`config.mk`:
```
export PLATFORM = asap7
export DESIGN_NAME = countdown_timer_flat
export DESIGN_NICKNAME = d
export VERILOG_FILES = /design/src/rtl/countdown_timer_if.sv /design/src/rtl/countdown_timer.sv /design/src/flat_wrapper.sv
export SDC_FILE = /design/constraint.sdc
export NUM_CORES = 1
export LEC_CHECK = 0
export BUFFER_PORTS_ARGS = -buffer_cell BUFx2_ASAP7_75t_R
export CAP_MARGIN = 10
export CORE_UTILIZATION = 39
export CORNER = BC
export CTS_CLUSTER_SIZE = 10
export DETAILED_ROUTE_END_ITERATION = 10
export GPL_TIMING_DRIVEN = 0
export PLACE_DENSITY = 0.67
export SLEW_MARGIN = 15
export SYNTH_ARGS = -nofsm -noshare
export SYNTH_HDL_FRONTEND = slang
export SYNTH_SLANG_ARGS = --single-unit
```
`constraint.sdc`:
```
# times in ps, capacitances in fF
create_clock -name clk -period 160 [get_ports clk]
set_input_delay 32 -clock clk [delete_from_list [all_inputs] [get_ports clk]]
set_output_delay 32 -clock clk [all_outputs]
set_load 5 [all_outputs]
```
`src/rtl/countdown_timer_if.sv`:
```
// Load/control/status bundle for countdown_timer.
// The master side issues loads and controls the count.
// The slave side is the timer itself.
interface countdown_timer_if #(
    parameter int WIDTH = 8
);
    // Load handshake
    logic             load_valid;
    logic             load_ready;
    logic [WIDTH-1:0] load_value;
    logic             auto_reload;

    // Run control
    logic             enable;
    logic             abort;

    // Status
    logic [WIDTH-1:0] count;
    logic             busy;
    logic             expired;

    modport master (
        output load_valid,
        output load_value,
        output auto_reload,
        output enable,
        output abort,
        input  load_ready,
        input  count,
        input  busy,
        input  expired
    );

    modport slave (
        input  load_valid,
        input  load_value,
        input  auto_reload,
        input  enable,
        input  abort,
        output load_ready,
        output count,
        output busy,
        output expired
    );
endinterface

```
`src/rtl/countdown_timer.sv`:
```
// Loadable down-counter with a one-cycle terminal-count pulse and optional
// periodic reload.
// Control is a three-state FSM: IDLE accepts a load, RUN decrements under
// enable, and DONE lasts exactly one cycle and drives expired.
module countdown_timer #(
    parameter int WIDTH = 8
) (
    input  logic              clk,
    input  logic              reset,      // asynchronous, active-low
    countdown_timer_if.slave  bus
);

    typedef enum logic [1:0] {
        ST_IDLE = 2'd0,
        ST_RUN  = 2'd1,
        ST_DONE = 2'd2
    } state_t;

    localparam logic [WIDTH-1:0] ZERO = '0;
    localparam logic [WIDTH-1:0] ONE  = WIDTH'(1);

    state_t           state_reg,      state_next;
    logic [WIDTH-1:0] count_reg,      count_next;
    logic [WIDTH-1:0] reload_val_reg, reload_val_next;
    logic             reload_en_reg,  reload_en_next;

    // A load is taken only while IDLE, and never in the same cycle as abort.
    logic load_fire;
    // The counter is at its last step.
    // Counts below one cannot occur in RUN; they are folded in as a guard.
    logic count_last;
    logic reload_ok;

    assign load_fire  = bus.load_valid && (state_reg == ST_IDLE) && !bus.abort;
    assign count_last = (count_reg <= ONE);
    assign reload_ok  = reload_en_reg && (reload_val_reg != ZERO);

    // State register: reset forces IDLE immediately.
    always_ff @(posedge clk or negedge reset) begin
        if (!reset) begin
            state_reg <= ST_IDLE;
        end else begin
            state_reg <= state_next;
        end
    end

    // Next-state logic.
    // abort overrides every transition, and DONE always leaves after one cycle.
    always_comb begin
        state_next = state_reg;
        if (bus.abort) begin
            state_next = ST_IDLE;
        end else begin
            unique case (state_reg)
                ST_IDLE: begin
                    if (load_fire) begin
                        // A zero load has nothing to count and expires at once.
                        state_next = (bus.load_value != ZERO) ? ST_RUN : ST_DONE;
                    end
                end
                ST_RUN: begin
                    if (bus.enable && count_last) begin
                        state_next = ST_DONE;
                    end
                end
                ST_DONE: begin
                    state_next = reload_ok ? ST_RUN : ST_IDLE;
                end
                default: begin
                    state_next = ST_IDLE;
                end
            endcase
        end
    end

    // Datapath next values: count, captured reload value and reload mode.
    always_comb begin
        count_next      = count_reg;
        reload_val_next = reload_val_reg;
        reload_en_next  = reload_en_reg;
        if (bus.abort) begin
            // Cancel clears the count and stops any periodic loop.
            // reload_val may keep a stale value because reload_en gates it.
            count_next     = ZERO;
            reload_en_next = 1'b0;
        end else begin
            unique case (state_reg)
                ST_IDLE: begin
                    if (load_fire) begin
                        count_next      = bus.load_value;
                        reload_val_next = bus.load_value;
                        reload_en_next  = bus.auto_reload;
                    end
                end
                ST_RUN: begin
                    if (bus.enable) begin
                        // count_last covers count==1; dropping to zero here
                        // means the count can never wrap below zero.
                        count_next = count_last ? ZERO : (count_reg - ONE);
                    end
                end
                ST_DONE: begin
                    // enable is deliberately not looked at here.
                    // The reload period is therefore N+1 cycles.
                    count_next = reload_ok ? reload_val_reg : ZERO;
                end
                default: begin
                    count_next = ZERO;
                end
            endcase
        end
    end

    // Datapath registers: reset clears them together with the state.
    always_ff @(posedge clk or negedge reset) begin
        if (!reset) begin
            count_reg      <= ZERO;
            reload_val_reg <= ZERO;
            reload_en_reg  <= 1'b0;
        end else begin
            count_reg      <= count_next;
            reload_val_reg <= reload_val_next;
            reload_en_reg  <= reload_en_next;
        end
    end

    // Output decode.
    // Every output is a function of registered state only, so it is glitch-free.
    // expired cannot repeat on consecutive cycles because DONE never follows DONE.
    always_comb begin
        bus.load_ready = (state_reg == ST_IDLE);
        bus.busy       = (state_reg != ST_IDLE);
        bus.expired    = (state_reg == ST_DONE);
        bus.count      = count_reg;
    end

endmodule

```
`src/flat_wrapper.sv`:
```
// flat-port wrapper written by rule: the top's interface ports become plain ports
module countdown_timer_flat 
#(
    parameter int WIDTH = 8
)
  (clk, reset, bus_load_valid, bus_load_value, bus_auto_reload, bus_enable, bus_abort, bus_load_ready, bus_count, bus_busy, bus_expired);
  countdown_timer_if #(.WIDTH(WIDTH)) bus_i ();
  input  logic clk;
  input  logic reset;
  input wire logic [$bits(bus_i.load_valid)-1:0] bus_load_valid;
  input wire logic [$bits(bus_i.load_value)-1:0] bus_load_value;
  input wire logic [$bits(bus_i.auto_reload)-1:0] bus_auto_reload;
  input wire logic [$bits(bus_i.enable)-1:0] bus_enable;
  input wire logic [$bits(bus_i.abort)-1:0] bus_abort;
  output wire logic [$bits(bus_i.load_ready)-1:0] bus_load_ready;
  output wire logic [$bits(bus_i.count)-1:0] bus_count;
  output wire logic [$bits(bus_i.busy)-1:0] bus_busy;
  output wire logic [$bits(bus_i.expired)-1:0] bus_expired;
  assign bus_i.load_valid = bus_load_valid;
  assign bus_i.load_value = bus_load_value;
  assign bus_i.auto_reload = bus_auto_reload;
  assign bus_i.enable = bus_enable;
  assign bus_i.abort = bus_abort;
  assign bus_load_ready = bus_i.load_ready;
  assign bus_count = bus_i.count;
  assign bus_busy = bus_i.busy;
  assign bus_expired = bus_i.expired;
  countdown_timer #(.WIDTH(WIDTH)) u_core (.clk(clk), .reset(reset), .bus(bus_i));
endmodule
```
## Word level (Yosys, flattened, before mapping)

Cells that the tools add are included.

- Divide/modulo/power cells: 0
- Eq/ne operators: 5
- Reduce and logical (&&, ||, !) cells: 15
- Bitwise operators: 1
- Add/subtract/negate cells: 1
- Mux-type cells: 15
- Order comparisons: 1
- Multipliers: 0
- Shift-type cells: 0

Operators with widths:

| cell | number |
|---|---|
| two-way mux 8 bit | 5 |
| case mux 8 bit (3 select lines) | 1 |
| nonzero test 8 bit | 2 |
| <= comparator 8 x 1 -> 1 bit (second input constant) | 1 |
| two-way mux 2 bit | 4 |
| subtractor 8 x 1 -> 8 bit (second input constant) | 1 |
| != test 3 x 2 -> 1 bit (second input constant) | 2 |
| case mux 2 bit (3 select lines) | 1 |
| AND reduction 2 bit | 3 |
| nonzero test 2 bit | 3 |
| logical AND 1 bit | 4 |
| two-way mux 1 bit | 4 |
| != test 3 bit (second input constant) | 1 |
| AND reduction 3 bit | 1 |
| == test 2 x 1 -> 1 bit (second input constant) | 1 |
| == test 2 bit (second input constant) | 1 |
| zero test 2 bit | 1 |
| zero test 1 bit | 1 |
| inverter 1 bit | 1 |

- Logic and storage cells: 42
- Input port bits: 14
- RAM bits: 0
- Bits in read-only memories: 0
- Memories kept: 0
- Latch bits: 0
- Bits in registers: 19
- Output and inout bits: 11

## Depth between registers and ports, before layout

Gate-level depths: netlist of the first run.

- Depth in word-level cells: 6
- Depth in mapped cells: 7
- Mapped depth without buffers: 5

## Least setup slack after synthesis of the first run

OpenSTA, ideal clock, no wires.

- Path kind: register -> register
- Start: register u_core.count_reg[1], in the netlist u_core.bus.count[1]
- End: register u_core.state_reg[0]
- Stages on the path, launching flop included: 8
- Path buffers: 2
- Setup time: 14.8 ps
- Arrival: 160.4 ps
- Data required time: 145.2 ps
- Setup slack: -15.2 ps
- Path through: DFFASRHQNx1 > BUFx6f > AND3x1 > AO211x2 > OR2x2 > BUFx6f > OA211x2 > NOR2x1

- Word-level cells in the longest chain between the ends: 4

RTL lines:

| element | RTL line | text |
|---|---|---|
| start, declared | countdown_timer.sv:23 | `logic [WIDTH-1:0] count_reg, count_next;` |
| start signal, assigned | countdown_timer.sv:121 | `count_reg <= count_next;` |
| <= comparator 8 x 1 -> 1 bit | countdown_timer.sv:35 | `assign count_last = (count_reg <= ONE);` |
| logical AND 1 bit | countdown_timer.sv:62 | `if (bus.enable && count_last) begin` |
| != test 3 x 2 -> 1 bit (no line) | - |  |
| AND reduction 2 bit (no line) | - |  |
| end signal, assigned | countdown_timer.sv:43 | `state_reg <= state_next;` |
| end, declared | countdown_timer.sv:22 | `state_t state_reg, state_next;` |

Every way passes these cells.
A chain may end at the register's enable or synchronous reset.

## Final worst setup path of the first run

- Start: register u_core.count_reg[4], in the netlist u_core.bus.count[4]
- End: register u_core.count_reg[6], in the netlist u_core.bus.count[6]

- Word-level cells in the longest chain between the ends: 5

RTL lines:

| element | RTL line | text |
|---|---|---|
| subtractor 8 x 1 -> 8 bit / <= comparator 8 x 1 -> 1 bit (equally long branches) | countdown_timer.sv:99, countdown_timer.sv:35 |  |
| two-way mux 8 bit * | countdown_timer.sv:99 | `count_next = count_last ? ZERO : (count_reg - ONE);` |
| two-way mux 8 bit * | countdown_timer.sv:96 | `if (bus.enable) begin` |
| case mux 8 bit (3 select lines) * | countdown_timer.sv:87 | `unique case (state_reg)` |
| two-way mux 8 bit * | countdown_timer.sv:81 | `if (bus.abort) begin` |

Mark *: on every way between the ends. The rest lies on a longest branch, timed or not. The select of a mux whose other input is x is not followed.

==> metrics.md, run 1 <==
| Metric | Value |
|---|---|
| Wirelength per Cell | `1.60 um` |
| Initial DRC Count | `25` |
| Post-route cell area | `around 26 um^2` |
| DR DRC count | `0` |
| Fillers | `approximately 270` |
| Placed Instances | `223` |
| Number of core rows | `24` |
| Slowest cell on crit path | `DFFASRHQNx1` |
| CTS Root Buffer Type | `BUFx2` |
| Worst-path cell chain | `AND5x2 > AND3x1 > AND4x1 > OR3x1 > AO32x1` |
| Post-DP HPWL | `282 um` |
| Synth Instances | `133` |
| Vias in the first global route | `1389` |
| Routability cong. | `0.476` |
| Die Span X | `8.77 um` |
| Hold Fails Final Rpt | `0` |
| Total vias in the final route | `1487` |
| Slowest cell delay on critical path | `54 ps` |
| Initial core utilization | `about two fifths` |
| Layout Cells excl Fill | `252` |
| Core Area | `43.4 um^2` |
| Distinct cells, synth | `26` |
| Power per Cell Area | `slightly above 60000 nW/um^2` |
| Min Clock Period, post-route | `175 ps` |
| Max-cap violations | `0` |
| Yosys warnings | `1` |
| CTS hold repair buffers | `0` |
| Most common cell after layout, fill and taps aside | `BUFx3` |
| GR Overflow Total | `0` |
| M3 Usage GRT | `14.1%` |
| DP Area | `21.8 um^2` |
| Synth Register Bits | `19` |
| GR Util M2 | `14.1%` |
| CTS tree | `done` |
| Die area | `76.9 um^2` |
| Setup repair after global routing missed its margin | `yes` |
| IO buf count | `24` |
| Worst-margin pin slew | `a little over 60 ps` |
| Vias per cell | `5.90` |
| H-tree level count | `1` |
| Mapped cell area | `17.9 um^2` |
| Failing checks | `negative setup slack` |
| Peak VDD IR | `0.00852 V` |
| Sequential cell area fraction in the yosys report | `roughly 40%` |
| Share of post-route cells with drive strength above 1 | `45.1%` |
| Critical path data arrival time | `between 150 and 200 ps` |
| Chip height | `~9 um` |
| M4 usage | `under 10%` |
| Clock sink total | `19` |
| Crit-path max FO | `4` |
| Hold Path Class | `primary input to async pin` |
| Slew Limit Headroom | `80.5%` |
| Clock skew | `3.90 ps` |
| Post-Route WL | `403 um` |
| Area Growth Syn to Fin | `43.7%` |
| Synth Area per Inst | `between 0.1 and 0.15 um^2` |
| CP Launch Type | `flip-flop` |
| Pleak | `between 10 and 15 nW` |
| Clk buf depth | `2` |
| Max Clock Freq | `5.73 GHz` |
| Antenna cells | `0` |
| # setup viols final | `13` |
| Crit path max-delay family | `simple AND/OR/NAND/NOR gates` |
| GRT busiest layer | `M3` |
| Worst skew pair latency | `35 ps` |
| GRT Overall Usage | `6.65%` |
| Critical path buffers and inverters | `0` |
| Final core occ | `59.1%` |
| Setup CP Type | `flip-flop to flip-flop` |
| Fin. max-slew vios | `0` |
| CTS Buf Count | `3` |
| Worst Path Required | `181 ps` |
| Largest net degree at the start of global routing | `20` |
| Commonest cells after routing, fill and taps aside | `BUFx3, INVx1, BUFx2` |
| 1st-pass router iterations | `2` |
| Setup ws final | `-14.7 ps` |
| Io pins | `25` |
| NumNets Final | `around 220` |
| Reg clk slew, reported paths | `26 ps` |
| Worst setup EP type | `flip-flop` |
| DRT antenna net count | `0` |
| First-pass GRT wire length | `between 600 and 700 um` |
| Final Cycle Share | `109%` |
| Status | `finished, violations left` |
layer usage:
metal | part of all wire, % | vias to the layer above | routed length [um]
M2 | 37 | 821 | 151
M7 | 0 | - | 0
M5 | 2.7 | 0 | 11
M6 | 0 | 0 | 0
M4 | 7.4 | 15 | 30
M3 | 52 | 65 | 210
M1 | - | 586 | -
report_power, final:
group,switching (W),internal [W],leakage (nW)
logic,0.000483,0.000591,12.1
registers,0.0000820,0.000277,2.10
clock network,0.0000565,0.0000676,0.359
logic make-up (layout without fill, tap and decap cells):
| family | after synthesis | after routing | synth area share, % |
|---|---|---|---|
| buffers and inverters | 36 | 88 | 12.4 |
| DFF | 19 | 19 | 40.3 |
| and+or+nand+nor | 40 | 41 | 21.5 |
| other | 1 | 19 | 0.245 |
| AOI/OAI and AO/OA | 37 | 37 | 25.6 |
worst paths after layout:
| kind | from | to | slack, ps | cells past startpoint |
|---|---|---|---|---|
| max | u_core.bus.count[4]$_DFFE_PN0P_ | u_core.bus.count[6]$_DFFE_PN0P_ | -15 | 5 |
| min | reset | u_core.reload_val_reg[6]$_DFFE_PN0P_ | 1 | 1 |
| max reg2reg | u_core.bus.count[4]$_DFFE_PN0P_ | u_core.bus.count[6]$_DFFE_PN0P_ | -15 | 5 |
| min reg2reg | u_core.bus.count[7]$_DFFE_PN0P_ | u_core.bus.count[7]$_DFFE_PN0P_ | 55 | 2 |
| max in group asynchronous | reset | u_core.bus.count[6]$_DFFE_PN0P_ | 143 | 1 |
| min in group clk | bus_auto_reload | u_core.reload_en_reg$_DFFE_PN0P_ | 9 | 2 |
synthesized netlist by cell type:
cell | count | area [um^2]
INVx1 | 27 | 1.18
DFFASRHQNx1 | 19 | 7.20
AO21x1 | 12 | 1.05
NOR2x1 | 11 | 0.962
OA222x2 | 6 | 1.05
OR3x1 | 6 | 0.525
AND3x1 | 5 | 0.437
BUFx6f | 5 | 0.729
OAI22x1 | 5 | 0.729
AND2x2 | 4 | 0.350
AND4x1 | 4 | 0.408
NAND2x1 | 4 | 0.350
AO32x1 | 3 | 0.350
BUFx2 | 3 | 0.219
OA211x2 | 3 | 0.350
OA21x2 | 3 | 0.306
OAI21x1 | 3 | 0.350
OR4x1 | 2 | 0.204
AND5x1 | 1 | 0.117
AND5x2 | 1 | 0.292
AO211x2 | 1 | 0.233
BUFx3 | 1 | 0.0875
OA22x2 | 1 | 0.146
OR2x2 | 1 | 0.0875
OR3x2 | 1 | 0.102
TIEHIx1 | 1 | 0.0437
final cells by class:
cell class	count	area [um^2]	area share, %
multi-input combinational	78	8.76	34.1
sequential	19	7.20	28.1
timing repair buffer	51	4.93	19.2
tap	48	1.40	5.45
inverter	27	1.34	5.23
tie	19	0.831	3.24
buffer	6	0.744	2.90
clock buffer	4	0.452	1.76
stage by stage:
stage | setup TNS (ps) | setup WS [ps] | hold slack [ps] | power, W
after floorplan | -69.1 | -14.5 | 15.1 | 0.00101
after global placement | -276 | -21.4 | 41.2 | 0.00113
after detailed placement | -286 | -22.0 | 41.1 | 0.00113
after CTS | -96.0 | -13.9 | 1.98 | 0.00147
after global routing | -144 | -16.9 | 1.43 | 0.00160
final | -91.1 | -14.7 | 1.42 | 0.00156
worst register-to-register path, stage delays in order, from the launching register on:
cell         delay (ps)
DFFASRHQNx1          54
AND5x2               33
AND3x1               22
AND4x1               23
OR3x1                12
AO32x1               18
timing repair:
item	4_1_cts	5_1_grt
pin swaps	16	7
endpoints found under the setup margin	23	26
setup buffers	15	12
hold endpoints to repair	0	0
gates cloned	1	0
resized for setup	37	9
No activity file was read; power rests on OpenSTA's default activity.
==> run 2, diff against run 1 <==
--- a/config.mk
+++ b/config.mk
@@ -5,6 +5,7 @@
 export SDC_FILE = /design/constraint.sdc
 export NUM_CORES = 1
 export LEC_CHECK = 0
+export ABC_AREA = 1
 export BUFFER_PORTS_ARGS = -buffer_cell BUFx2_ASAP7_75t_R
 export CAP_MARGIN = 10
 export CORE_UTILIZATION = 39
@@ -12,7 +13,7 @@
 export CTS_CLUSTER_SIZE = 10
 export DETAILED_ROUTE_END_ITERATION = 10
 export GPL_TIMING_DRIVEN = 0
-export PLACE_DENSITY = 0.67
+export PLACE_DENSITY = 0.66
 export SLEW_MARGIN = 15
 export SYNTH_ARGS = -nofsm -noshare
 export SYNTH_HDL_FRONTEND = slang
==> metrics.md, run 2 <==
| Metric | Value |
|---|---|
| Largest net degree at the start of global routing | `20` |
| Fin. max-slew vios | `0` |
| CP Launch Type | `flip-flop` |
| Final hold slack | `-0.539 ps` |
| Xor/xnor share of the synthesized area | `just over 3%` |
| Top-area cell type share of the netlist area | `34.4%` |
| First-pass GRT wire length | `701 um` |
| Simple-Gate Fraction of Synth Area | `32.6%` |
| Share of post-route cells with drive strength above 1 | `39.1%` |
| Worst-path cell chain | `BUFx6f > NAND2x2 > NOR2x2 > AND2x4 > NOR3x2 > OAI21x1 > NAND2x1` |
| Slowest cell on crit path | `DFFASRHQNx1` |
| Number of core rows | `26` |
| GRT Overall Usage | `6.26%` |
| Post-synth top cells | `NAND2x1, INVx1, OAI21x1` |
| Worst Path Required | `182 ps` |
| Count leader, synth | `NAND2x1` |
| Total vias in the final route | `1558` |
| Final Cycle Share | `107%` |
| Top cells by area, synth | `DFFASRHQNx1, NAND2x1, OAI21x1` |
| Critical path data arrival time | `194 ps` |
| Pleak | `roughly 16 nW` |
| Reg clk slew, reported paths | `25 ps` |
| Setup CP Type | `flip-flop to flip-flop` |
| 1st-pass router iterations | `2` |
| Setup ws final | `-11.4 ps` |
| Max Clock Freq | `approximately 6 GHz` |
| Placed Instances | `between 200 and 300` |
| Min Clock Period, post-route | `171 ps` |
| Failing checks | `negative hold slack, negative setup slack` |
| Slowest cell delay on critical path | `roughly 46 ps` |
| CTS Buf Count | `3` |
| Chip height | `9.33 um` |
| Yosys warnings | `1` |
| Die area | `between 80 and 90 um^2` |
| Area Growth Syn to Fin | `37.3%` |
| Initial DRC Count | `40` |
| Vias per cell | `5.37` |
| Clk buf depth | `2` |
| Wirelength per Cell | `1.42 um` |
| Slew Limit Headroom | `78.1%` |
| DRT antenna net count | `0` |
| GR Overflow Total | `0` |
| Final core occ | `a little under three fifths` |
| Worst-margin pin slew | `70.1 ps` |
| Routability cong. | `0.504` |
| Clock sink total | `19` |
| H-tree level count | `1` |
| Initial core utilization | `40.9%` |
| Die Span X | `9.33 um` |
| Antenna cells | `0` |
| # setup viols final | `20` |
| Synth Instances | `about 170` |
| Crit-path max FO | `5` |
| Status | `finished, violations left` |
| Largest family of logic cells by synthesized area | `simple AND/OR/NAND/NOR gates` |
| Hold Path Class | `primary input to async pin` |
| Commonest cells after routing, fill and taps aside | `NAND2x1, BUFx3, BUFx2` |
| Adder-cell share of the synthesized area | `0%` |
| Clock skew | `around 2.5 ps` |
| Worst skew pair latency | `34 ps` |
| Compound-cell area share of the yosys netlist | `21.2%` |
| Setup repair after global routing missed its margin | `yes` |
| FFs w/ async S/R, synth | `100%` |
| Power per Cell Area | `53200 nW/um^2` |
| Sequential cell area fraction in the yosys report | `about 34%` |
| NumNets Final | `253` |
| Post-route cell area | `28.7 um^2` |
| Io pins | `25` |
| Synth Area per Inst | `between 0.1 and 0.15 um^2` |
| DR DRC count | `0` |
| Area leader, netlist | `DFFASRHQNx1` |
| CTS Root Buffer Type | `BUFx2` |
| Max-cap violations | `0` |
| Layout Cells excl Fill | `290` |
| Vias in the first global route | `between 1500 and 2000` |
| IO buf count | `24` |
| Core Area | `51.2 um^2` |
| Peak VDD IR | `0.00811 V` |
| Top FF cell, synth | `DFFASRHQNx1` |
| Hold Fails Final Rpt | `2` |
| Mapped cell area | `20.9 um^2` |
| DP Area | `25.3 um^2` |
| Distinct cells, synth | `25` |
| Post-DP HPWL | `roughly 310 um` |
| Post-Route WL | `413 um` |
| Pre-CTS setup slack | `-23.2 ps` |
| CTS hold repair buffers | `0` |
| Worst setup EP type | `flip-flop` |
| CTS tree | `done` |
| Synth Register Bits | `19` |
-- run 2: stage by stage --
stage / setup TNS (ps) / hold slack (ps) / power, W
final: -148 / -0.539 / 0.00153
after global routing: -278 / 1.17 / 0.00159
after CTS: -120 / 1.88 / 0.00147
after detailed placement: -196 / 41.5 / 0.00123
after global placement: -197 / 41.7 / 0.00122
after floorplan: -148 / 15.1 / 0.00110
-- run 2: cell type report --
| cell class | count | area [um^2] |
|---|---|---|
| fillers | 318 | 22.4 |
| clock buffers | 4 | 0.292 |
| tie cells | 19 | 0.831 |
| flip-flops and latches | 19 | 7.20 |
| plain buffers | 3 | 0.554 |
| multi-input cells | 113 | 12.3 |
| repair buffers | 51 | 4.51 |
| inverters | 29 | 1.50 |
| well taps | 52 | 1.52 |
-- run 2: repair_timing --
| item | CTS | global route |
|---|---|---|
| gates cloned | 1 | 0 |
| pin swaps | 13 | 4 |
| resized for setup | 17 | 8 |
| endpoints found under the setup margin | 28 | 26 |
| setup buffers | 18 | 9 |
-- run 2: worst max-delay path, delay by kind of cell, from the launching register on --
kind / cells / cell delay [ps]
simple gates: 5 / 79
compound gates: 1 / 14
flops: 1 / 46
buf+inv: 1 / 18
-- run 2: path summary, 6_finish.rpt --
path | from | end | slack (ps) | cells after the start
worst min register to register | u_core.reload_en_reg$_DFFE_PN0P_ | u_core.reload_en_reg$_DFFE_PN0P_ | 51 | 2
worst min-delay path | reset | u_core.bus.count[5]$_DFFE_PN0P_ | -0.5 | 1
worst max-delay path | u_core.state_reg[1]$_DFFE_PN0P_ | u_core.bus.count[5]$_DFFE_PN0P_ | -11 | 7
min in group clk | bus_auto_reload | u_core.reload_en_reg$_DFFE_PN0P_ | 8 | 2
max in group asynchronous | reset | u_core.bus.count[7]$_DFFE_PN0P_ | 141 | 1
worst max register to register | u_core.state_reg[1]$_DFFE_PN0P_ | u_core.bus.count[5]$_DFFE_PN0P_ | -11 | 7
-- run 2: power by group --
part / switching (W) / leakage, nW / internal (W)
clock: 0.0000576 / 0.174 / 0.0000335
sequential: 0.0000913 / 2.10 / 0.000274
combinational: 0.000570 / 14.0 / 0.000503
-- run 2: kinds of logic (layout without fill, tap and decap cells) --
kind of cell              after synthesis  after routing
buffers and inverters                  32             87
other                                   1             19
AOI/OAI and AO/OA                      40             40
and+or+nand+nor                        69             69
xor gates and xnor gates                4              4
DFF                                    19             19
-- run 2: routing by layer --
| layer | routed length [um] | global-route usage, % | share of wire, % |
|---|---|---|---|
| M6 | 0 | 0 | 0 |
| M7 | 0 | 0 | 0 |
| M5 | 12 | 1.66 | 2.9 |
| M4 | 29 | 2.30 | 7.0 |
| M3 | 209 | 12.3 | 51 |
| M2 | 162 | 14.2 | 39 |
